## src/rtl/ripemd_sched_pkg.sv

```systemverilog
// Shared widths, the fixed RIPEMD padding tail for a 32-byte message, and a clog2 helper.
package ripemd_sched_pkg;

  localparam int BLOCK_W  = 512;
  localparam int HASH_W   = 160;
  localparam int DIGEST_W = 256;

  // 0x80 terminator, zero fill, then the 64-bit little-endian bit length (256 = 0x0100).
  localparam logic [DIGEST_W-1:0] PAD_TAIL = {8'h80, 184'h0, 8'h00, 8'h01, 48'h0};

  // Ceiling log2, never below 1 so it is always usable as a vector width.
  function automatic int clog2(input int v);
    int r;
    r = 0;
    while ((1 << r) < v) r++;
    return (r < 1) ? 1 : r;
  endfunction

endpackage

```

## src/rtl/sync_fifo.sv

```systemverilog
// Show-ahead synchronous FIFO with occupancy count; push while full is accepted when a pop frees a slot.
module sync_fifo
  import ripemd_sched_pkg::*;
#(
  parameter int WIDTH = 8,
  parameter int DEPTH = 8,
  localparam int AW = clog2(DEPTH),
  localparam int CW = clog2(DEPTH + 1)
) (
  input  logic             clk,
  input  logic             rst_n,
  input  logic             push,
  input  logic [WIDTH-1:0] din,
  input  logic             pop,
  output logic [WIDTH-1:0] dout,
  output logic             empty,
  output logic             full,
  output logic [CW-1:0]    count
);

  logic [WIDTH-1:0] mem_q [DEPTH];
  logic [WIDTH-1:0] mem_d [DEPTH];
  logic [AW-1:0]    wr_ptr_q, wr_ptr_d;
  logic [AW-1:0]    rd_ptr_q, rd_ptr_d;
  logic [CW-1:0]    count_q, count_d;
  logic             do_push, do_pop;

  assign empty   = (count_q == '0);
  assign full    = (count_q == CW'(DEPTH));
  assign count   = count_q;
  // Head is forced to zero when empty so the output is clean out of reset.
  assign dout    = empty ? '0 : mem_q[rd_ptr_q];
  assign do_pop  = pop & ~empty;
  assign do_push = push & (~full | do_pop);

  // Next-state for storage, pointers and count.
  always_comb begin
    mem_d    = mem_q;
    wr_ptr_d = wr_ptr_q;
    rd_ptr_d = rd_ptr_q;
    if (do_push) begin
      mem_d[wr_ptr_q] = din;
      wr_ptr_d        = wr_ptr_q + 1'b1;
    end
    if (do_pop) rd_ptr_d = rd_ptr_q + 1'b1;
    count_d = count_q + CW'(do_push) - CW'(do_pop);
  end

  // State registers.
  always_ff @(posedge clk or negedge rst_n) begin
    if (!rst_n) begin
      for (int i = 0; i < DEPTH; i++) mem_q[i] <= '0;
      wr_ptr_q <= '0;
      rd_ptr_q <= '0;
      count_q  <= '0;
    end else begin
      mem_q    <= mem_d;
      wr_ptr_q <= wr_ptr_d;
      rd_ptr_q <= rd_ptr_d;
      count_q  <= count_d;
    end
  end

endmodule

```

## src/rtl/ripemd_sched.sv

```systemverilog
// Round-robin, credit-throttled front end sharing one in-order RIPEMD-160 core between requesters.
// Each issue is tagged with the requester id; tags pair up with core results in issue order.
module ripemd_sched
  import ripemd_sched_pkg::*;
#(
  parameter int N_REQ = 4,
  parameter int DEPTH = 8,
  parameter int IDW   = 2
) (
  input  logic                      clk,
  input  logic                      rst_n,
  input  logic [N_REQ-1:0]          req_valid,
  output logic [N_REQ-1:0]          req_ready,
  input  logic [N_REQ*DIGEST_W-1:0] req_digest,
  output logic                      core_i_valid,
  output logic [BLOCK_W-1:0]        core_block,
  input  logic                      core_o_valid,
  input  logic [HASH_W-1:0]         core_ans,
  output logic                      res_valid,
  input  logic                      res_ready,
  output logic [IDW-1:0]            res_id,
  output logic [HASH_W-1:0]         res_hash,
  output logic                      err_orphan
);

  localparam int CW = clog2(DEPTH + 1);
  localparam int RW = IDW + HASH_W;

  logic [IDW-1:0]     p_q, p_d;
  logic [CW-1:0]      inflight_q, inflight_d;
  logic               core_i_valid_q, core_i_valid_d;
  logic [BLOCK_W-1:0] core_block_q, core_block_d;
  logic               err_orphan_q, err_orphan_d;

  logic [CW-1:0]      occ, rf_count;
  logic               can_issue, gnt_vld, hs, ret;
  logic [IDW-1:0]     gnt_idx, idx;
  logic [IDW-1:0]     tag_head;
  logic               tag_empty, res_empty;
  logic [RW-1:0]      res_head;
  logic               tag_full_unused, res_full_unused;
  logic [CW-1:0]      tag_count_unused;

  // Credits cover both blocks inside the core and results parked in the result FIFO.
  assign occ       = inflight_q + rf_count;
  assign can_issue = (occ < CW'(DEPTH));

  // Round-robin pick: first valid at or after p, wrapping; scanning downward lets the nearest win.
  always_comb begin
    gnt_vld = 1'b0;
    gnt_idx = '0;
    idx     = '0;
    for (int k = N_REQ - 1; k >= 0; k--) begin
      idx = IDW'((int'(p_q) + k) % N_REQ);
      if (req_valid[idx]) begin
        gnt_vld = 1'b1;
        gnt_idx = idx;
      end
    end
  end

  assign hs        = gnt_vld & can_issue;
  assign req_ready = hs ? (N_REQ'(1) << gnt_idx) : '0;
  assign ret       = core_o_valid & ~tag_empty;

  // Issue, pointer advance, credit accounting and orphan detection.
  always_comb begin
    core_i_valid_d = hs;
    core_block_d   = core_block_q;
    p_d            = p_q;
    if (hs) begin
      core_block_d = {req_digest[int'(gnt_idx)*DIGEST_W +: DIGEST_W], PAD_TAIL};
      p_d          = (gnt_idx == IDW'(N_REQ - 1)) ? '0 : gnt_idx + 1'b1;
    end
    inflight_d   = inflight_q + CW'(hs) - CW'(ret);
    err_orphan_d = err_orphan_q | (core_o_valid & tag_empty);
  end

  // Control and output registers.
  always_ff @(posedge clk or negedge rst_n) begin
    if (!rst_n) begin
      p_q            <= '0;
      inflight_q     <= '0;
      core_i_valid_q <= 1'b0;
      core_block_q   <= '0;
      err_orphan_q   <= 1'b0;
    end else begin
      p_q            <= p_d;
      inflight_q     <= inflight_d;
      core_i_valid_q <= core_i_valid_d;
      core_block_q   <= core_block_d;
      err_orphan_q   <= err_orphan_d;
    end
  end

  assign core_i_valid = core_i_valid_q;
  assign core_block   = core_block_q;
  assign err_orphan   = err_orphan_q;

  // Requester ids of issued blocks, oldest first; the core returns in the same order.
  sync_fifo #(.WIDTH(IDW), .DEPTH(DEPTH)) u_tag_fifo (
    .clk   (clk),
    .rst_n (rst_n),
    .push  (hs),
    .din   (gnt_idx),
    .pop   (core_o_valid),
    .dout  (tag_head),
    .empty (tag_empty),
    .full  (tag_full_unused),
    .count (tag_count_unused)
  );

  // Tagged results awaiting the consumer.
  sync_fifo #(.WIDTH(RW), .DEPTH(DEPTH)) u_res_fifo (
    .clk   (clk),
    .rst_n (rst_n),
    .push  (ret),
    .din   ({tag_head, core_ans}),
    .pop   (res_valid & res_ready),
    .dout  (res_head),
    .empty (res_empty),
    .full  (res_full_unused),
    .count (rf_count)
  );

  assign res_valid          = ~res_empty;
  assign {res_id, res_hash} = res_head;

endmodule

```

## config.mk

```make
export PLATFORM = ihp-sg13g2
export DESIGN_NAME = ripemd_sched
export DESIGN_NICKNAME = d
export VERILOG_FILES = /design/src/rtl/ripemd_sched_pkg.sv /design/src/rtl/sync_fifo.sv /design/src/rtl/ripemd_sched.sv
export SDC_FILE = /design/constraint.sdc
export NUM_CORES = 2
export LEC_CHECK = 0
export BUFFER_PORTS_ARGS = -buffer_cell sg13g2_buf_2
export CAP_MARGIN = 20
export CORE_AREA = 25 25 610 613
export DETAILED_ROUTE_END_ITERATION = 6
export DIE_AREA = 0 0 635 638
export PLACE_DENSITY = 0.67
export SLEW_MARGIN = 40
export SYNTH_ARGS = -nofsm -noshare
export SYNTH_HDL_FRONTEND = slang
export SYNTH_SLANG_ARGS = --single-unit
```

## constraint.sdc

```tcl
create_clock -name clk -period 1.62 [get_ports clk]
set_input_delay 0.162 -clock clk [delete_from_list [all_inputs] [get_ports clk]]
set_output_delay 0.162 -clock clk [all_outputs]
set_load 0.02 [all_outputs]
```

**Word level (Yosys, flattened, before mapping)**

Index checks and enable logic that the tools add are counted.
Widths: inputs -> output; s select.

- Flip-flop bits (word level): 1598
- Bits of input ports: 1192

- Equal/unequal tests: 3
- Multiplexer cells: 32
- Magnitude comparators: 11
- Add/sub/neg operators: 15
- Bitwise logic cells: 18
- Reductions and logical operators: 4
- Shifts and indexed selects: 2

Operators with widths:

| kind | number |
|---|---|
| $bwmux 1296 | 1 |
| $shiftx 1024x11->256 | 1 |
| $mux 162 | 4 |
| $bmux 162 s3 | 1 |
| $demux 162 s3 | 1 |
| $mux 2 | 9 |
| $bwmux 16 | 1 |
| $ge 4x4->1 const B | 4 |
| $not 3->4 | 4 |
| $add 3x1->3 const B | 4 |
| $add 4x1->4 | 3 |
| $lt 2x3->1 const B | 4 |
| $sub 4x1->4 | 3 |
| $bmux 1 s2 | 4 |
| $eq 4x4->1 const B | 2 |
| $logic_not 4->1 | 2 |
| $lt 4x1->1 const B | 2 |
| $mux 1 | 8 |
| $and 1x1->1 | 7 |
| $bmux 2 s3 | 1 |
| $demux 2 s3 | 1 |
| $add 2x1->2 const B | 2 |
| $add 2x2->2 const B | 2 |
| $add 4x4->4 | 1 |
| other kinds (7) | 13 |

**Logic depth before layout (Yosys ltp)**

- Depth in word-level cells: 11
- Gate-level depth with buffers: 14
- Mapped depth without buffers: 7

**Modules after synthesis**

A second synthesis with hierarchy kept.

- Cells, all modules: 5506
- Area total of the unflattened synthesis: 147836.4 sq um

By module, submodules not included:

| module | cells each | times used | area each (sq um) |
|---|---|---|---|
| sync_fifo (u_res_fifo) | 3750 | 1 | 112096.5 |
| ripemd_sched | 1646 | 1 | 33294.2 |
| sync_fifo (u_tag_fifo) | 110 | 1 | 2445.7 |

**Least setup slack after synthesis**

No wires, ideal clock.

- Kind: register to register
- From: register inflight_q[0]
- To: register u_tag_fifo.mem_q[10] (netlist bit)
- Stages on the path, launching flop included: 15
- Library setup time: 0.122 ns
- Required time: 1.498 ns
- Arrival time: 1.444 ns
- Path buffers: 7
- Slack: 0.054 ns
- Cells stage by stage: dfrbpq_1 -> buf_8 -> and2_1 -> buf_4 -> a221oi_1 -> buf_2 -> or3_1 -> buf_2 -> and2_2 -> buf_16 -> inv_8 -> buf_16 -> buf_16 -> and4_1 -> mux2_1

- Word-level cells in the longest chain between the ends: 4

Ends and longest elaborated chain:

| item | RTL line | source |
|---|---|---|
| start, declared | ripemd_sched.sv:30 | `logic [CW-1:0] inflight_q, inflight_d;` |
| start signal, assigned | ripemd_sched.sv:89 | `inflight_q <= inflight_d;` |
| $add 4x4->4 | ripemd_sched.sv:45 | `assign occ = inflight_q + rf_count;` |
| $lt 4x4->1 | ripemd_sched.sv:46 | `assign can_issue = (occ < CW'(DEPTH));` |
| $and 1x1->1 | ripemd_sched.sv:62 | `assign hs = gnt_vld & can_issue;` |
| $and 1x1->1 | sync_fifo.sv:34 | `assign do_push = push & (~full \| do_pop);` |
| end signal, assigned | sync_fifo.sv:57 | `mem_q <= mem_d;` |
| end, declared | sync_fifo.sv:21 | `logic [WIDTH-1:0] mem_q [DEPTH];` |

No other way between the ends.
A chain may end at the register's enable or synchronous reset.

**Worst setup path in the final report**

- From: register u_res_fifo.count_q[0] (netlist: u_res_fifo.count[0])
- To: register u_res_fifo.count_q[3] (netlist: u_res_fifo.count[3])

- Word-level cells in the longest chain between the ends: 8
- Elaborated cells between the ends (all ways): 10
- Those cells by class: 2 x add/sub; 1 x eq/ne; 6 x bitwise; 1 x reduce/logical

Ends and longest elaborated chain:

| item | RTL line | source |
|---|---|---|
| start, declared | sync_fifo.sv:25 | `logic [CW-1:0] count_q, count_d;` |
| start signal, assigned | sync_fifo.sv:60 | `count_q <= count_d;` |
| $logic_not 4->1 | sync_fifo.sv:28 | `assign empty = (count_q == '0);` |
| $not 1->1 | sync_fifo.sv:33, ripemd_sched.sv:126 |  |
| $and 1x1->1 | ripemd_sched.sv:119 | `.pop (res_valid & res_ready),` |
| $and 1x1->1 | sync_fifo.sv:33 | `assign do_pop = pop & ~empty;` |
| $or 1x1->1 | sync_fifo.sv:34 |  |
| $and 1x1->1 | sync_fifo.sv:34 |  |
| $add 4x1->4 | sync_fifo.sv:46 | `count_d = count_q + CW'(do_push) - CW'(do_pop);` |
| $sub 4x1->4 * | sync_fifo.sv:46 |  |
| via u_res_fifo.count_d[3] | sync_fifo.sv:25 |  |

Mark *: on every way through the listed nets, which the timed path passes. The rest lies on a longest branch.

==> run_results.csv <==
group,metric,value,unit
placement,place_congestion,0.889,
yosys,syn_avg_cell_area,27.2,sq um
placement,dp_cells,7409,
sta,skew,0.0176,ns
routing,drtPass1Iterations,5,
run_status,violations,"fanout limit, setup timing",
floorplanning,fp.coreArea,342000,sq um
routing,via_per_inst,7.28,
yosys,yosysSeqAreaShare,0.549,
sta,setup_violations,658,
global_routing,gr-usage-all-layers,0.179,
sta,maxSlewHeadroom,0.807,
yosys,synth_seq_cells,1597,
yosys,yosysWarnings,1,
clock_network,clk_latency,0.46,ns
setup_path,cp.required,1.96,ns
setup_path,worst-r2r-cell-count,20,
hold_path,hp-class,"in2reg",
sta,final.period_utilization,1.17,
power,ir_worst_vdd,27.0,mV
layout,drive_above_1_share,0.343,
layout,syn2layout_area_growth,44.1,%
hold_path,hold_depth,3,
sta,min_period,1.89,ns
clock_network,cts.htree.levels,5,
floorplanning,dieHeight,638,um
setup_path,reg2reg_from,"u_res_fifo.count[0]$_DFF_PN0_",
setup_path,crit_end,"u_res_fifo.count[3]$_DFF_PN0_",
placement,dp_hpwl,485,mm
layout,final.fill_count,14922,
layout,final_cells,8851,
floorplanning,die-area,405000,sq um
sta,setup_ws,-0.271,ns
sta,worst_slew_pin_slew,0.483,ns
sta,grt_setup_unrepaired,"yes",
global_routing,grt_pass1_vias,65728,
setup_path,cp.arrival,2.23,ns
global_routing,grt_pass1_wl,754,mm
power,pwr_density_cell,1120,nW/um^2
routing,wl_metal3,259,mm
global_routing,antenna_found_initial,170,
clock_network,cts_tree,"built",
routing,routed_wl,596,mm
power,total_leakage_power,11000,nW
setup_path,timing.rr.end,"u_res_fifo.count[3]$_DFF_PN0_",
clock_network,cts-buffers-inserted,249,
power,power.total,230,mW
clock_network,cts.path.max_buffers,4,
clock_network,clk_pin_slew,0.03,ns
run_status,status,"finished with violations",
clock_network,cts.sinks,1597,
routing,vias,64466,
floorplanning,io_pins,1873,
clock_network,clock-root-buffer,"buf_16",
sta,slew_violations,0,
setup_path,rrSetupSlack,-0.27,ns
routing,drc,0,
routing,wl_per_cell,67.4,um
sta,drv_fanout,1,
routing,drt_iter0_markers,7106,
global_routing,overflow,0,
routing,wl_metal4,65.1,mm
routing,wl_metal2,261,mm
setup_path,startpoint,"u_res_fifo.count[0]$_DFF_PN0_",
setup_path,start_kind,"flip-flop",
sta,fmax,529,MHz
setup_path,crit_type,"reg2reg",
global_routing,grt_max_degree,17,
placement,port_buffers,1618,
run,maxCapViolations,0,
routing,ant_nets,0,
yosys,synth_flop_cell,"dfrbpq_1",
layout,finalNetCount,9931,
yosys,postSynthCellCount,5248,
floorplanning,initial_utilization,0.417,
setup_path,critPathCaptureType,"flip-flop",
floorplanning,die_w,635,um
setup_path,crit_fanout,6,
floorplanning,rows,155,
yosys,synth_area,143000,sq um
yosys,ys_types,36,
sta,hold_viol,0,
floorplanning,taps,0,
layout,postLayoutCoreUtil,0.600,
sta,fin_setup_tns,-34.07,ns
state kept, by name, indices dropped and copies added (netlist names):
register	cells
u_tag_fifo.wr_ptr_q	3
inflight_q	4
p_q	2
u_tag_fifo.count	4
core_i_valid	1
err_orphan	1
u_res_fifo.wr_ptr_q	3
u_tag_fifo.mem_q	16
u_res_fifo.count	4
u_res_fifo.rd_ptr_q	3
u_res_fifo.mem_q	1296
core_block	257
u_tag_fifo.rd_ptr_q	3
cells in the mapped netlist (10+ instances only):
library cell,number,area (sq um)
mux2_1,1558,28300
o21ai_1,24,218
dfrbpq_1,1597,78200
mux4_1,584,22300
nand2b_1,173,1570
xnor2_1,17,247
a21oi_1,173,1570
nand4_1,12,131
buf_8,40,943
buf_4,123,1790
nor2_1,15,109
buf_1,572,4150
nand2_1,193,1400
buf_2,91,826
nor3_1,10,90.7
power breakdown:
part           internal [mW]  switching, mW
clock                   23.1           12.4
combinational           64.3           40.9
sequential              81.3           8.44
total                    169           61.8
per-layer routing:
layer   global-route usage  part of all wire
Metal3               0.287              0.43
Metal2               0.371              0.44
Metal5             0.00835             0.019
Metal4              0.0595              0.11
per-stage QoR:
stage	setup slack [ns]	hold WS, ns	cell area (sq um)
2_1_floorplan	0.0542	0.259	144000
3_3_place_gp	-0.615	0.273	166000
3_5_place_dp	-0.539	0.279	166000
4_1_cts	-0.386	0.000419	201000
5_1_grt	-0.434	-0.0489	205000
6_report	-0.271	0.0833	205000
cells in the final DEF (no fill, tap or decap), drive strengths merged:
| cell | n |
|---|---|
| nand3b | 1 |
| and2 | 9 |
| xor2 | 4 |
| nor3 | 10 |
| dfrbpq | 1597 |
| nand4 | 12 |
| nand3 | 9 |
| a21oi | 173 |
| and4 | 4 |
| and3 | 1 |
| buf | 3163 |
| or4 | 1 |
| nor2b | 7 |
| tielo | 254 |
| a221oi | 3 |
| mux2 | 1558 |
| o21ai | 24 |
| mux4 | 584 |
| nor4 | 3 |
| dlygate4sd3 | 911 |
| nand2b | 173 |
| or2 | 2 |
| inv | 10 |
| a21o | 3 |
| a22oi | 2 |
| antennanp | 105 |
| xnor2 | 17 |
| or3 | 2 |
| nand2 | 193 |
| nor2 | 16 |
kinds of logic (layout without fill, tap and decap cells):
kind of cell | Yosys count | in the layout | share of synthesized area
simple gates | 443 | 443 | 0.0262
mux | 2142 | 2142 | 0.354
flops | 1597 | 1597 | 0.549
compound gates | 205 | 205 | 0.0133
buf+inv | 839 | 4084 | 0.0555
other cells | 1 | 359 | 0.0000509
xor+xnor | 21 | 21 | 0.00214
repair_timing:
action	CTS	global route
endpoints found under the hold margin	1520	24
resized for setup	887	392
pin swaps	109	114
gates cloned	0	0
setup buffers	104	108
endpoints found under the setup margin	1035	1374
hold buffers	884	27
worst min-delay path by stage:
| stage | start | endpoint | slack (ns) |
|---|---|---|---|
| floorplan | rst_n | core_block[255]$_DFFE_PN0P_ | 0.26 |
| detailed placement | u_res_fifo.mem_q[485]$_DFFE_PN0P_ | u_res_fifo.mem_q[485]$_DFFE_PN0P_ | 0.28 |
| CTS | req_digest[896] | core_block[384]$_DFFE_PN0P_ | 0.0004 |
| global route | req_digest[807] | core_block[295]$_DFFE_PN0P_ | -0.05 |
| finish | req_digest[836] | core_block[324]$_DFFE_PN0P_ | 0.08 |
| global placement | u_res_fifo.mem_q[160]$_DFFE_PN0P_ | u_res_fifo.mem_q[160]$_DFFE_PN0P_ | 0.27 |
layout make-up:
cell class,instances,area (sq um),share of cell area
diodes,105,572,0.00278
tie cells,254,1840,0.00897
clock buffers,258,11700,0.0569
inverters,10,90.7,0.000442
repair buffers,3816,55200,0.269
flip-flops and latches,1597,78300,0.381
multi-input cells,2811,57800,0.281
critical path, stage by stage (launching register included):
cell and delay, ns:
dfrbpq_2 0.20, buf_2 0.09, buf_1 0.07, buf_1 0.08
buf_1 0.07, buf_1 0.06, buf_1 0.08, buf_1 0.07
buf_1 0.07, buf_1 0.07, buf_1 0.06, buf_1 0.06
buf_1 0.07, buf_1 0.08, buf_1 0.07, buf_1 0.06
buf_1 0.07, nand2b_1 0.09, nor2_2 0.15, and4_1 0.18
nor3_1 0.04
Power figures use the tool's default switching activity.
